**src/rtl/pipe_exec_ctrl.sv**
```systemverilog
`default_nettype none
// ============================================================================
// Module      : pipe_exec_ctrl
// Description : Run/step/halt sequencer for the 5-stage pipelined core.
//               Conditions the run switch and step button (2-flop sync plus
//               debounce), drives pipeline/PC enables, IF bubble and flush,
//               drains in-flight instructions on HALT and then freezes.
// Revision    : 1.0 - initial release
// ============================================================================
module pipe_exec_ctrl #(
    parameter int DEBOUNCE_CYCLES = 4,
    parameter int PIPE_DEPTH      = 5,
    parameter int CNT_W           = 16
) (
    input  logic             clk,
    input  logic             rst,
    input  logic             sw,
    input  logic             step,
    input  logic             halt_id,
    input  logic             stall_req,
    output logic             pipe_en,
    output logic             pc_en,
    output logic             if_bubble,
    output logic             flush,
    output logic [2:0]       state,
    output logic [CNT_W-1:0] cycle_cnt
);

    // The debounce counter only ever needs to reach DEBOUNCE_CYCLES-1.
    localparam int c_DB_W    = (DEBOUNCE_CYCLES < 2) ? 1 : $clog2(DEBOUNCE_CYCLES);
    localparam int c_DRAIN_W = (PIPE_DEPTH < 3) ? 1 : $clog2(PIPE_DEPTH);

    localparam logic [c_DB_W-1:0]    c_DB_LAST    = c_DB_W'(DEBOUNCE_CYCLES - 1);
    localparam logic [c_DRAIN_W-1:0] c_DRAIN_LOAD = c_DRAIN_W'(PIPE_DEPTH - 2);
    localparam logic [c_DRAIN_W-1:0] c_DRAIN_LAST = c_DRAIN_W'(1);

    typedef enum logic [2:0] {
        S_IDLE   = 3'd0,
        S_RUN    = 3'd1,
        S_STEP   = 3'd2,
        S_DRAIN  = 3'd3,
        S_HALTED = 3'd4
    } state_t;

    state_t                r_state;
    state_t                w_state_nxt;
    logic [c_DRAIN_W-1:0]  r_drain_cnt;
    logic                  w_drain_load;
    logic                  r_flush;
    logic                  w_flush_nxt;
    logic [CNT_W-1:0]      r_cycle_cnt;

    // Bit 0 carries the run switch, bit 1 the step button.
    logic [1:0]            w_raw;
    logic [1:0]            r_sync1;
    logic [1:0]            r_sync2;
    logic [1:0]            r_db;
    logic [1:0]            r_db_q;
    logic [c_DB_W-1:0]     r_db_cnt [2];

    logic                  w_db_sw;
    logic                  w_sw_fall;
    logic                  w_step_pulse;
    logic                  w_halt_go;

    assign w_raw        = {step, sw};
    assign w_db_sw      = r_db[0];
    assign w_sw_fall    = ~r_db[0] & r_db_q[0];
    assign w_step_pulse = r_db[1] & ~r_db_q[1];
    // A HALT held behind a load-use stall is not yet acted on.
    assign w_halt_go    = halt_id & ~stall_req;

    // Synchronize both pins, then flip the debounced value only after a run
    // of DEBOUNCE_CYCLES consecutive disagreeing samples.
    always_ff @(posedge clk) begin
        if (rst) begin
            r_sync1 <= '0;
            r_sync2 <= '0;
            r_db    <= '0;
            r_db_q  <= '0;
            for (int i = 0; i < 2; i++) begin
                r_db_cnt[i] <= '0;
            end
        end else begin
            r_sync1 <= w_raw;
            r_sync2 <= r_sync1;
            r_db_q  <= r_db;
            for (int i = 0; i < 2; i++) begin
                if (r_sync2[i] != r_db[i]) begin
                    if (r_db_cnt[i] == c_DB_LAST) begin
                        r_db[i]     <= ~r_db[i];
                        r_db_cnt[i] <= '0;
                    end else begin
                        r_db_cnt[i] <= r_db_cnt[i] + 1'b1;
                    end
                end else begin
                    r_db_cnt[i] <= '0;
                end
            end
        end
    end

    // Sequencer state, drain countdown and the registered flush pulse.
    always_ff @(posedge clk) begin
        if (rst) begin
            r_state     <= S_IDLE;
            r_drain_cnt <= '0;
            r_flush     <= 1'b0;
        end else begin
            r_state <= w_state_nxt;
            r_flush <= w_flush_nxt;
            if (w_drain_load) begin
                r_drain_cnt <= c_DRAIN_LOAD;
            end else if (r_state == S_DRAIN) begin
                r_drain_cnt <= r_drain_cnt - 1'b1;
            end
        end
    end

    // Next-state selection; HALT outranks the run switch dropping.
    always_comb begin
        w_state_nxt  = r_state;
        w_drain_load = 1'b0;
        w_flush_nxt  = 1'b0;
        unique case (r_state)
            S_IDLE: begin
                if (w_db_sw) begin
                    w_state_nxt = S_RUN;
                end else if (w_step_pulse) begin
                    w_state_nxt = S_STEP;
                end
            end
            S_RUN: begin
                if (w_halt_go) begin
                    w_state_nxt  = S_DRAIN;
                    w_drain_load = 1'b1;
                end else if (!w_db_sw) begin
                    w_state_nxt = S_IDLE;
                end
            end
            S_STEP: begin
                if (w_halt_go) begin
                    w_state_nxt  = S_DRAIN;
                    w_drain_load = 1'b1;
                end else begin
                    w_state_nxt = S_IDLE;
                end
            end
            S_DRAIN: begin
                if (r_drain_cnt == c_DRAIN_LAST) begin
                    w_state_nxt = S_HALTED;
                end
            end
            S_HALTED: begin
                if (w_sw_fall) begin
                    w_state_nxt = S_IDLE;
                    w_flush_nxt = 1'b1;
                end
            end
            default: begin
                w_state_nxt = S_IDLE;
            end
        endcase
    end

    // Pipeline control outputs decoded from the current state and hazards.
    always_comb begin
        pipe_en   = 1'b0;
        pc_en     = 1'b0;
        if_bubble = 1'b0;
        unique case (r_state)
            S_RUN, S_STEP: begin
                pipe_en   = 1'b1;
                pc_en     = ~stall_req & ~halt_id;
                if_bubble = w_halt_go;
            end
            S_DRAIN: begin
                pipe_en   = 1'b1;
                if_bubble = 1'b1;
            end
            default: begin
                pipe_en   = 1'b0;
            end
        endcase
    end

    // Active-cycle counter: saturating, cleared by the flush pulse.
    always_ff @(posedge clk) begin
        if (rst || r_flush) begin
            r_cycle_cnt <= '0;
        end else if (pipe_en && (r_cycle_cnt != {CNT_W{1'b1}})) begin
            r_cycle_cnt <= r_cycle_cnt + 1'b1;
        end
    end

    assign flush     = r_flush;
    assign state     = r_state;
    assign cycle_cnt = r_cycle_cnt;

endmodule
`default_nettype wire

```
**config.mk**
```make
export PLATFORM = ihp-sg13g2
export DESIGN_NAME = pipe_exec_ctrl
export DESIGN_NICKNAME = d
export VERILOG_FILES = /design/src/rtl/pipe_exec_ctrl.sv
export SDC_FILE = /design/constraint.sdc
export NUM_CORES = 1
export LEC_CHECK = 0
export ABC_CLOCK_PERIOD_IN_PS = 2700
export BUFFER_PORTS_ARGS = -buffer_cell sg13g2_buf_2
export CORE_ASPECT_RATIO = 0.9
export CORE_MARGIN = 25
export CORE_UTILIZATION = 45
export CTS_CLUSTER_DIAMETER = 60
export DETAILED_ROUTE_END_ITERATION = 12
export GPL_TIMING_DRIVEN = 0
export PLACE_DENSITY = 0.72
export SLEW_MARGIN = 40
export SYNTH_ARGS = -nofsm -noshare
export SYNTH_HDL_FRONTEND = slang
export SYNTH_SLANG_ARGS = --single-unit
```
**constraint.sdc**
```tcl
create_clock -name clk -period 2.7 [get_ports clk]
set_clock_uncertainty 0.05 [all_clocks]
set_input_delay 0.405 -clock clk [delete_from_list [all_inputs] [get_ports clk]]
set_output_delay 0.405 -clock clk [all_outputs]
set_load 0.01 [all_outputs]
```
Word-level counts from Yosys, hierarchy flattened
Memories as Yosys holds them, arrays and structs flattened.
Index checks and enable logic that the tools add are counted.
- register bits: 31
- logic and storage cells: 102
- output and inout bits: 23
- input bits: 6
- memories kept: 1
- memory bits (writable): 4
- mux-type cells: 46
- add/subtract/negate cells: 4
- reduce and logical (&&, ||, !) cells: 11
- equal/unequal tests: 14
- bitwise gates (word level): 16
- memories (memory ; depth ; bits a word ; read ports ; clocked after Yosys merged registers in ; wr ports ; line ; RTL):
    r_db_cnt ; 2 ; 2 ; 2 ; 0 ; 2 ; 59 ; logic [c_DB_W-1:0] r_db_cnt [2];
- operator list (operator ; count):
    1-bit 2-to-1 mux ; 29
    2-bit 2-to-1 mux ; 9
    3-bit 2-to-1 mux ; 6
    16-bit by 1-bit adder with 16-bit output, second input constant ; 1
    16-bit != test, second input constant ; 1
    3-bit one-hot mux with 5 select lines ; 1
    3-bit by 1-bit equality test with 1-bit output, second input constant ; 2
    3-bit by 2-bit equality test with 1-bit output, second input constant ; 2
    3-bit != test, second input constant ; 2
    1-bit NOT ; 6
    1-bit bitwise OR ; 6
    2-bit OR reduction ; 3
    2-bit by 1-bit adder with 2-bit output, second input constant ; 2
    1-bit bitwise AND ; 4
    2-bit equality test, second input constant ; 2
    2-bit AND reduction ; 2
    4-bit AND reduction ; 1
    3-bit equality test, second input constant ; 1
    3-bit logical NOT ; 1
    3-bit OR reduction ; 1
    3-bit by 1-bit subtractor with 3-bit output, second input constant ; 1
    1-bit != test ; 2
    2-bit by 1-bit != test with 1-bit output, second input constant ; 1
    2-bit != test, second input constant ; 1
    other kinds (4) ; 4

Depth between registers and ports, before layout
Gate-level depths: netlist (run 1).
An unclocked memory read counts as a cell.
- depth after elaboration: 9
- mapped depth: 6
- gate-level depth less buffers: 4

Worst setup path before layout (run 1)
No wires, ideal clock.
- path kind: reg-to-reg
- from: register r_cycle_cnt[4], in the netlist cycle_cnt[4]
- to: register r_cycle_cnt[11], in the netlist cycle_cnt[11]
- data required time: 2.532 ns
- library setup time: 0.118 ns
- arrival: 1.043 ns
- cell stages (with the launch flop): 5
- path slack: 1.489 ns
- clock period less this slack: 1.211 ns
- buffers on the path: 0
- cells stage by stage: dfrbpq_1 -> nand4_1 -> nor4_2 -> nand4_1 -> mux2_1
- word-level cells in the longest chain between the ends: 2
- elaborated cells between the ends (all ways): 3
- classes of those cells: add/sub: 1; eq/ne: 1; reduce/logical: 1
- RTL lines (what ; line ; RTL):
    start, declared ; 51 ; logic [CNT_W-1:0] r_cycle_cnt;
    start signal, assigned ; 192 ; r_cycle_cnt <= r_cycle_cnt + 1'b1;
    parallel branches: the longest is 2 deep, another holds 16-bit by 1-bit adder with 16-bit output ; -- ;
Parallel ways; which one is timed is not known.
A chain may end at the register's enable or synchronous reset.

Final worst setup path (run 1)
- from: register r_state[2], in the netlist state[2]
- to: output port if_bubble
- word-level cells in the longest chain between the ends: 3
- elaborated cells between the ends (all ways): 5
- classes of those cells: eq/ne: 3; mux: 1; reduce/logical: 1
- RTL lines (what ; line ; RTL):
    start, declared ; 45 ; state_t r_state;
    start signal, assigned ; 110 ; r_state <= w_state_nxt;
    3-bit by 1-bit equality test with 1-bit output / 3-bit by 2-bit equality test with 1-bit output (equally long branches) ; 171 ; unique case (r_state)
    2-bit OR reduction (no line) ; -- ;
    1-bit one-hot mux with 2 select lines * ; 171 ;
    end, declared ; 23 ; output logic if_bubble,
Every way passes the cells marked *; elsewhere a longest branch is shown, timed or not.

==> results of run 1 <==
-- path summary, 6_finish.rpt --
path | from | end | cells past startpoint
setup / recovery | state[2] | if_bubble | 6
hold / removal | r_sync1[1] | r_sync2[1] | 1
setup reg to reg | state[0] | cycle_cnt[14] | 5
hold reg to reg | r_sync1[1] | r_sync2[1] | 1
-- synthesized netlist by cell type --
cell type  count  area (sq um)
a221oi_1       3          43.5
nor3_2         1          16.3
xor2_1         2          29.0
nand2_1       10          72.6
xnor2_1        5          72.6
a21o_1         1          12.7
nand4_1        6          65.3
a21oi_1       15           136
or4_1          1          14.5
nand2b_1       3          27.2
inv_1          8          43.5
and3_1         1          12.7
nor3_1        15           136
nor2_1        11          79.8
mux2_1         4          72.6
tiehi          1          7.26
and2_1        10          90.7
buf_1          6          43.5
nor2b_1        8          72.6
or2_1          3          27.2
dfrbpq_1      35          1710
nand3_1        8          72.6
nor4_1         3          32.7
and4_1         4          58.1
nand3b_1       4          50.8
nor4_2         3          65.3
o21ai_1        8          72.6
or3_2          2          29.0
-- registers in the layout, indices dropped and copies added, names as in the netlist --
signal and cells:
r_db 2, cycle_cnt 16, r_sync1 2, r_drain_cnt 3, state 3, r_db_cnt 4
r_sync2 2, flush 1, r_db_q 2
-- critical path, stage by stage (launching register included) --
cell and delay [ps]:
dfrbpq_1 180, buf_1 90, buf_1 150, nor3_1 250
nand2_1 120, nand2_1 50, buf_2 90
-- stage by stage --
step / cells / instance area [sq um] / power [uW] / util, % / hold WS [ps]
2_1_floorplan: 215 / 3420 / 726 / - / 196
3_3_place_gp: 243 / 3670 / 731 / 55.3 / 198
3_5_place_dp: 248 / 3710 / 733 / 55.8 / 201
4_1_cts: 262 / 3870 / 985 / 58.2 / 212
5_1_grt: 262 / 3870 / 1010 / 58.2 / 225
6_report: 262 / 3870 / 979 / 58.2 / 212
-- routing by layer --
metal   GRT usage, %  wire length [um]  up-vias
Metal4             0                19        0
Metal1             -                 -      798
Metal5             0                 0        -
Metal2          11.1              2960      591
Metal3          7.21              2420       10
-- cell usage in the layout (no fill, tap or decap), types with 9 or more instances in the layout --
cell and n:
inv_1 13, nor2_1 11, buf_2 28, buf_4 9, buf_1 11, a21oi_1 15, and2_1 10, tiehi 35
dfrbpq_1 35, nor3_1 15, nand2_1 10
-- cells by family after synthesis --
logic type | after synthesis | synth area share, %
DFF | 35 | 54.1
and+or+nand+nor | 93 | 29.1
AOI/OAI and AO/OA | 27 | 8.35
xor gates and xnor gates | 7 | 3.20
buffers and inverters | 14 | 2.75
muxes | 4 | 2.29
other | 1 | 0.229
-- report_power, final --
group / total (uW) / internal [uW] / switching, uW
clock network: 254 / 127 / 126
logic: 20.3 / 6.36 / 13.9
registers: 705 / 704 / 1.09
total: 979 / 837 / 141
-- cell type report --
class / instances / area [sq um]
Buffer: 6 / 43.5
Clock buffer: 9 / 131
Clock inverter: 5 / 27.2
Fill cell: 376 / 2770
Inverter: 8 / 43.5
Multi-Input combinational cell: 131 / 1360
Sequential cell: 35 / 1710
Tie cell: 35 / 254
Timing Repair Buffer: 33 / 290
==> summary.md, run 1 <==
| Metric | Value |
|---|---|
| Syn_area_per_cell | `17.5 sq um` |
| Wirelength per Cell | `20.6 um` |
| Via/cell ratio | `5.34` |
| Mapped Area | `3170 sq um` |
| Well tap count | `0` |
| RSZ-0062 raised after global routing | `no` |
| Later-pin clock latency in the skew report | `230 ps` |
| CTS tree | `done` |
| Post-synthesis cell count | `181` |
| Flop-to-flop setup slack | `1310 ps` |
| Synth unique cells | `28` |
| Initial DRC Count | `71` |
| WS Path Type | `reg2out` |
| Sequential fraction of the synthesis area | `54.1%` |
| Crit path launch type | `flop` |
| LEAKAGE | `0.185 uW` |
| Arr. time, crit path | `1160 ps` |
| CTS Buffer Depth | `2` |
| Fin crit share | `59.9%` |
| Clk sink count | `35` |
| Final WL | `5400 um` |
| First-pass GRT wire length | `8790 um` |
| CP endpoint kind | `primary output` |
| Antenna Diode Count | `0` |
| Yosys reg bits | `35` |
| Initial antenna violation count | `0` |
| Ports | `29` |
| Pre-CTS setup slack | `1300 ps` |
| Initial Util | `47.8%` |
| Setup TNS | `0 ps` |
| Rows | `20` |
| CP max FO | `8` |
| Drc violations | `0` |
| Number of global-route vias before repair | `1460` |
| Worst-path clk slew | `40 ps` |
| Drt pass-1 iters | `4` |
| Max cap viols | `0` |
| Full die area | `18000 sq um` |
| Outcome | `finished clean` |
| Max-fanout violation count | `0` |
| Min-Delay Path Class | `reg2reg` |
| Setup bufs post-CTS | `0` |
| Crit path setup slack, layout | `1080 ps` |
| Max Slew Vio Count | `0` |
| P per Cell Area | `253 nW/um^2` |
| CTS root buffer | `buf_4` |
| Final hold violation count | `0` |
| Dpl hpwl | `4110 um` |
| H-tree depth | `3` |
| IO Port Bufs | `28` |
| Via count | `1399` |
| Num CTS Buffers | `9` |
| GRT overflow | `0` |
| DIE WIDTH | `138 um` |
| Largest net degree at the start of global routing | `9` |
| Slew margin rel. | `82.0%` |
| Antenna Violating Nets Remaining | `0` |
| Final net count | `265` |
| Synth warn | `1` |
| Maximum VDD drop | `2060 uV` |
| PostCTS Resize Cnt | `0` |
| Fmax | `0.618 GHz` |
| Tot GR Track Use | `4.47%` |
| Minimum clock period | `1620 ps` |
| Die H | `130 um` |
| Worst-Margin Slew | `450 ps` |
| Fraction of layout cells with a size suffix above 1 | `16.4%` |
| CTS Hold Bufs | `0` |
| Setup Viol. Count Final | `0` |
| Area growth syn-to-layout | `21.9%` |
| CP required | `2250 ps` |
| GPL Wtd Cong | `0.490` |
| Core Area | `6640 sq um` |
(Power assumes the default switching activity.)
==> run 2, diff against run 1 <==
- ABC_CLOCK_PERIOD_IN_PS: 2700 -> 1400
- PLACE_DENSITY: 0.72 -> 0.75
- clock period: 2.7 -> 1.4 ns (I/O delays scaled with it)
==> run 2 against run 1 <==
Power grew 92%; cell area grew 2.5%; register-to-register slack lost 1200 ps; non-clock buffer count grew 8; critical path type unchanged; critical endpoint unchanged.
==> summary.md, run 2 (synthesis results as in run 1) <==
| Metric | Value |
|---|---|
| Max Slew Vio Count | `0 (unchanged)` |
| Crit path launch type | `flop (unchanged)` |
| Max incr delay on CP | `230 ps (was 250 ps)` |
| Well tap count | `0 (unchanged)` |
| Core Area | `6640 sq um (unchanged)` |
| Crit path setup slack, layout | `124 ps (was 1080 ps)` |
| Worst-Margin Slew | `317 ps (was 450 ps)` |
| CP required | `1140 ps (was 2250 ps)` |
| CTS tree | `done (unchanged)` |
| Initial Util | `47.8% (unchanged)` |
| Drc violations | `0 (unchanged)` |
| Hold_sp | `sw (was r_sync1[1])` |
| R2R depth | `4 (was 5)` |
| Full die area | `18000 sq um (unchanged)` |
| Via/cell ratio | `5.49 (was 5.34)` |
| Most frequent cells in the layout | `35 x dfrbpq_1, 35 x tiehi, 30 x buf_2 (was 35 x dfrbpq_1, 35 x tiehi, 28 x buf_2)` |
| Max reg flops | `16 (unchanged)` |
| Max cap viols | `0 (unchanged)` |
| Flop-to-flop setup slack | `140 ps (was 1310 ps)` |
| Maximum VDD drop | `2710 uV (was 2060 uV)` |
| First-pass GRT wire length | `8940 um (was 8790 um)` |
| Min-Delay Path Class | `in2reg (was reg2reg)` |
| DIE WIDTH | `138 um (unchanged)` |
| Finished Core Util | `59.7% (was 58.2%)` |
| CTS Buffer Depth | `2 (unchanged)` |
| R2r endpoint | `cycle_cnt[14] (unchanged)` |
| Largest net degree at the start of global routing | `9 (unchanged)` |
| H-tree depth | `3 (unchanged)` |
| WL Metal3 | `2310 um (was 2420 um)` |
| IO Port Bufs | `28 (unchanged)` |
| Pre-CTS setup slack | `1.10 ps (was 1300 ps)` |
| Crit path capture | `if_bubble (unchanged)` |
| Ports | `29 (unchanged)` |
| Num CTS Buffers | `9 (unchanged)` |
| Fraction of layout cells with a size suffix above 1 | `18.5% (was 16.4%)` |
| GPL Wtd Cong | `0.490 (about the same)` |
| Fmax | `0.784 GHz` |
| P per Cell Area | `474 nW/um^2 (was 253 nW/um^2)` |
| Final hold violation count | `0 (unchanged)` |
| LEAKAGE | `0.182 uW (was 0.185 uW)` |
| GRT overflow | `0 (unchanged)` |
| Final WL | `5770 um (was 5400 um)` |
| Number of global-route vias before repair | `1448 (was 1460)` |
| Via count | `1482 (was 1399)` |
| Wirelength per Cell | `21.4 um (was 20.6 um)` |
| Die H | `130 um (unchanged)` |
| Antenna Diode Count | `0 (unchanged)` |
| Initial antenna violation count | `0 (unchanged)` |
| Clk sink count | `35 (unchanged)` |
| Tot GR Track Use | `4.44% (was 4.47%)` |
| Rows | `20 (unchanged)` |
| Outcome | `finished clean (unchanged)` |
| Crit-path cells | `buf_1 > buf_4 > nand3b_1 > nand2_1 > buf_2 (was buf_1 > buf_1 > nor3_1 > nand2_1 > nand2_1 > buf_2)` |
| Reg2reg start | `cycle_cnt[10] (was state[0])` |
| Slew margin rel. | `87.4% (was 82.0%)` |
| Metal4 Routed Length | `91 um (was 19 um)` |
| Initial DRC Count | `44 (was 71)` |
| Later-pin clock latency in the skew report | `220 ps (was 230 ps)` |
| Final net count | `273 (was 265)` |
| Arr. time, crit path | `1020 ps (was 1160 ps)` |
| Minimum clock period | `1280 ps` |
| Setup TNS | `0 ps (unchanged)` |
| Metal2 WL | `3370 um (was 2960 um)` |
| Slowest-stage cell, CP | `nand3b_1 (was nor3_1)` |
| Max-fanout violation count | `0 (unchanged)` |
| Drt pass-1 iters | `4 (unchanged)` |
| WS Path Type | `reg2out (unchanged)` |
| Area growth syn-to-layout | `25.0% (was 21.9%)` |
| CTS root buffer | `buf_4 (unchanged)` |
| CP max FO | `8 (unchanged)` |
| Antenna Violating Nets Remaining | `0 (unchanged)` |
| Fin crit share | `91.1%` |
| Worst-path clk slew | `40 ps (about the same)` |
| Final instance area | `3960 sq um (was 3870 sq um)` |
| CP endpoint kind | `primary output (unchanged)` |
| Dpl hpwl | `4290 um (was 4110 um)` |
| Setup Viol. Count Final | `0 (unchanged)` |
| RSZ-0062 raised after global routing | `no (unchanged)` |
| Placed cell area | `3710 sq um (unchanged)` |
| Crit path from | `state[2] (unchanged)` |
run 2: cell count changes in the layout (fill, tap and decap cells not counted), sizes merged:
cell and change:
buf +8
run 2: worst min path at each step:
stage	to	cells after the start
detailed placement	r_sync2[0]	1
global route	r_sync1[0]	2
finish	r_sync1[0]	2
floorplan	r_sync2[0]	1
CTS	r_sync1[0]	2
global placement	r_sync2[1]	1
run 2: critical path: cells and delay by family, from the launching register on:
kind | cells | cell delay [ps]
and+or+nand+nor | 2 | 320
buffers and inverters | 3 | 300
DFF | 1 | 180
run 2: through the flow:
step / total power, uW / hold WS (ps) / instances
2_1_floorplan: 1400 / 196 / 215
3_5_place_dp: 1410 / 203 / 248
6_report: 1880 / 89.2 / 270
5_1_grt: 1950 / 70.0 / 270
3_3_place_gp: 1410 / 198 / 243
4_1_cts: 1900 / 76.7 / 262
run 2: final cells by class:
class | instances | area [sq um]
plain buffers | 5 | 36.3
repair buffers | 42 | 381
flip-flops and latches | 35 | 1710
clock buffers | 9 | 131
fillers | 362 | 2680
inverters | 8 | 43.5
multi-input cells | 131 | 1380
clock inverters | 5 | 27.2
tie cells | 35 | 254
run 2: what timing repair did:
item                                    in CTS  in global routing
hold endpoints to repair                     0                  0
pin swaps                                    0                  3
endpoints found under the setup margin       2                 11
resized for setup                            2                  3
setup buffers                                0                  9
hold buffers                                 0                  0
run 2: power by group:
| group | switching [uW] | internal [uW] | total [uW] |
|---|---|---|---|
| sequential | 2.38 | 1360 | 1360 |
| combinational | 27.6 | 12.3 | 39.9 |
| clock | 235 | 246 | 481 |
| total | 265 | 1620 | 1880 |
run 2: layer usage:
metal	vias up	share of wire, %	track usage (%)
Metal5	-	0	0
Metal4	0	1.6	0
Metal3	26	40	6.44
Metal2	647	58	11.9
Metal1	809	-	-
==> run 3, diff against run 2 <==
- CORE_UTILIZATION: 45 -> 50
- PLACE_DENSITY: 0.75 -> 0.81
==> run 3 against run 2 <==
Global-route usage grew 0.18 points; cell count shrank 0.74%; die area shrank 6.3%; combinational power shrank 1%; critical path type unchanged; flip-flop and latch count is the same; critical endpoint unchanged.
==> summary.md, run 3 (synthesis results as in run 1) <==
| Metric | Value |
|---|---|
| Outcome | `finished clean (unchanged)` |
| Via/cell ratio | `5.35 (was 5.49)` |
| Max Slew Vio Count | `0 (unchanged)` |
| CTS root buffer | `buf_4 (unchanged)` |
| Antenna Violating Nets Remaining | `0 (unchanged)` |
| Wirelength per Cell | `20.4 um (was 21.4 um)` |
| Non-Filler Instances | `268 (was 270)` |
| Multi-input gate area | `1380 sq um (unchanged)` |
| Tot GR Track Use | `4.61% (was 4.44%)` |
| Core Area | `5960 sq um (was 6640 sq um)` |
| Drt pass-1 iters | `4 (unchanged)` |
| Hold_sp | `sw (unchanged)` |
| GRT overflow | `0 (unchanged)` |
| Full die area | `16800 sq um (was 18000 sq um)` |
| Fin crit share | `91.2% (was 91.1%)` |
| WS Path Type | `reg2out (unchanged)` |
| Most frequent cells in the layout | `35 x dfrbpq_1, 35 x tiehi, 32 x buf_2 (was 35 x dfrbpq_1, 35 x tiehi, 30 x buf_2)` |
| Setup Viol. Count Final | `0 (unchanged)` |
| Metal4 Routed Length | `66 um (was 91 um)` |
| Num CTS Buffers | `9 (unchanged)` |
| H-tree depth | `3 (unchanged)` |
| RSZ-0062 raised after global routing | `no (unchanged)` |
| Max reg flops | `16 (unchanged)` |
| Max-fanout violation count | `0 (unchanged)` |
| Later-pin clock latency in the skew report | `220 ps (about the same)` |
| Final hold violation count | `0 (unchanged)` |
| Minimum clock period | `1280 ps (about the same)` |
| Slew margin rel. | `86.3% (was 87.4%)` |
| P per Cell Area | `478 nW/um^2 (was 474 nW/um^2)` |
| Flop-to-flop setup slack | `140 ps (about the same)` |
| CTS Hold Bufs | `0 (unchanged)` |
| Final net count | `271 (was 273)` |
| Via count | `1434 (was 1482)` |
| CP endpoint kind | `primary output (unchanged)` |
| DIE WIDTH | `134 um (was 138 um)` |
| Metal2 WL | `3090 um (was 3370 um)` |
| Area growth syn-to-layout | `24.0% (was 25.0%)` |
| IO Port Bufs | `28 (unchanged)` |
| Hold Path Sink | `r_sync1[0] (unchanged)` |
| CP max FO | `8 (unchanged)` |
| Die H | `126 um (was 130 um)` |
| Number of global-route vias before repair | `1376 (was 1448)` |
| Fraction of layout cells with a size suffix above 1 | `18.3% (was 18.5%)` |
| Final WL | `5460 um (was 5770 um)` |
| Setup TNS | `0 ps (unchanged)` |
| WL Metal3 | `2310 um (about the same)` |
| Arr. time, crit path | `1020 ps (about the same)` |
| Fmax | `0.783 GHz (was 0.784 GHz)` |
| R2r endpoint | `cycle_cnt[14] (unchanged)` |
| Maximum VDD drop | `3160 uV (was 2710 uV)` |
| Ports | `29 (unchanged)` |
| Antenna Diode Count | `0 (unchanged)` |
| First-pass GRT wire length | `8520 um (was 8940 um)` |
| Fillcell total | `311 (was 362)` |
| R2R depth | `4 (unchanged)` |
| Crit path launch type | `flop (unchanged)` |
| Reg2reg start | `cycle_cnt[10] (unchanged)` |
| Initial DRC Count | `84 (was 44)` |
| Max cap viols | `0 (unchanged)` |
| Max incr delay on CP | `180 ps (was 230 ps)` |
| Clk sink count | `35 (unchanged)` |
| CTS Buffer Depth | `2 (unchanged)` |
| Initial antenna violation count | `0 (unchanged)` |
| Slowest-stage cell, CP | `dfrbpq_1 (was nand3b_1)` |
| CP required | `1140 ps (about the same)` |
| Rows | `19 (was 20)` |
| Worst Hold Depth | `2 (unchanged)` |
| Worst-path clk slew | `40 ps (about the same)` |
| LEAKAGE | `0.143 uW (was 0.182 uW)` |
| Min-Delay Path Class | `in2reg (unchanged)` |
| Drc violations | `0 (unchanged)` |
| CTS tree | `done (unchanged)` |
| Worst-Margin Slew | `343 ps (was 317 ps)` |
| Initial Util | `53.2% (was 47.8%)` |
| Largest net degree at the start of global routing | `9 (unchanged)` |
| Crit-path cells | `buf_1 > buf_2 > nor3_2 > nand2_1 > nand2_1 > buf_2 (was buf_1 > buf_4 > nand3b_1 > nand2_1 > buf_2)` |
| GPL Wtd Cong | `0.495 (was 0.490)` |
| Register Area | `1710 sq um (unchanged)` |
| Well tap count | `0 (unchanged)` |
| Dpl hpwl | `4250 um (was 4290 um)` |
| Placed cells | `248 (unchanged)` |
run 3: cell types whose count changed in the layout (fill, tap and decap cells not counted):
| cell | change |
|---|---|
| buf_2 | +2 |
| buf_1 | -1 |
| buf_4 | -3 |
run 3: what timing repair did:
item,CTS,global route
setup endpoints to repair,2,15
setup buffers,0,7
pin swaps,0,4
gates cloned,0,0
gates resized for setup,3,1
run 3: metal layers:
layer | up-vias | global-route usage [%] | part of all wire, %
Metal1 | 808 | - | -
Metal2 | 616 | 11.8 | 57
Metal3 | 10 | 7.19 | 42
Metal4 | 0 | 0 | 1.2
Metal5 | - | 0 | 0
run 3: how the worst max path moves through the flow:
stage,cells after the start,startpoint,to,slack (ps)
finish,6,state[2],if_bubble,120
global route,5,cycle_cnt[4],cycle_cnt[14],0.5
CTS,4,cycle_cnt[4],cycle_cnt[11],30
detailed placement,5,state[0],cycle_cnt[14],10
global placement,4,cycle_cnt[10],cycle_cnt[1],70
floorplan,4,cycle_cnt[4],cycle_cnt[11],190
run 3: where the power goes:
group          internal, uW  total [uW]  switching, uW
Sequential             1360        1360           2.15
Combinational          12.3        39.4           27.1
Clock                   246         479            233
Total                  1620        1880            262
run 3: layout make-up:
class / instances / area share (%)
sequential: 35 / 43.6
tie: 35 / 6.46
buffer: 5 / 0.923
timing repair buffer: 40 / 8.86
multi-input combinational: 131 / 35.0
clock buffer: 9 / 3.32
inverter: 8 / 1.11
clock inverter: 5 / 0.692
run 3: metrics by stage:
| stage | power [uW] | cell area, sq um | utilization, % | setup slack (ps) | hold WS (ps) |
|---|---|---|---|---|---|
| 6_report | 1880 | 3930 | 65.9 | 123 | 89.7 |
| 5_1_grt | 1930 | 3930 | 65.9 | 0.454 | 67.3 |
| 4_1_cts | 1890 | 3880 | 65.1 | 25.7 | 77.7 |
| 3_3_place_gp | 1410 | 3670 | 61.6 | 69.2 | 198 |
| 3_5_place_dp | 1410 | 3710 | 62.2 | 9.68 | 202 |
| 2_1_floorplan | 1400 | 3420 | - | 189 | 196 |
run 3: worst max-delay path: cells and delay by family (launching register included):
| family | cells | cell delay (ps) |
|---|---|---|
| buffers and inverters | 3 | 310 |
| flip-flops | 1 | 180 |
| AND/OR/NAND/NOR | 3 | 300 |
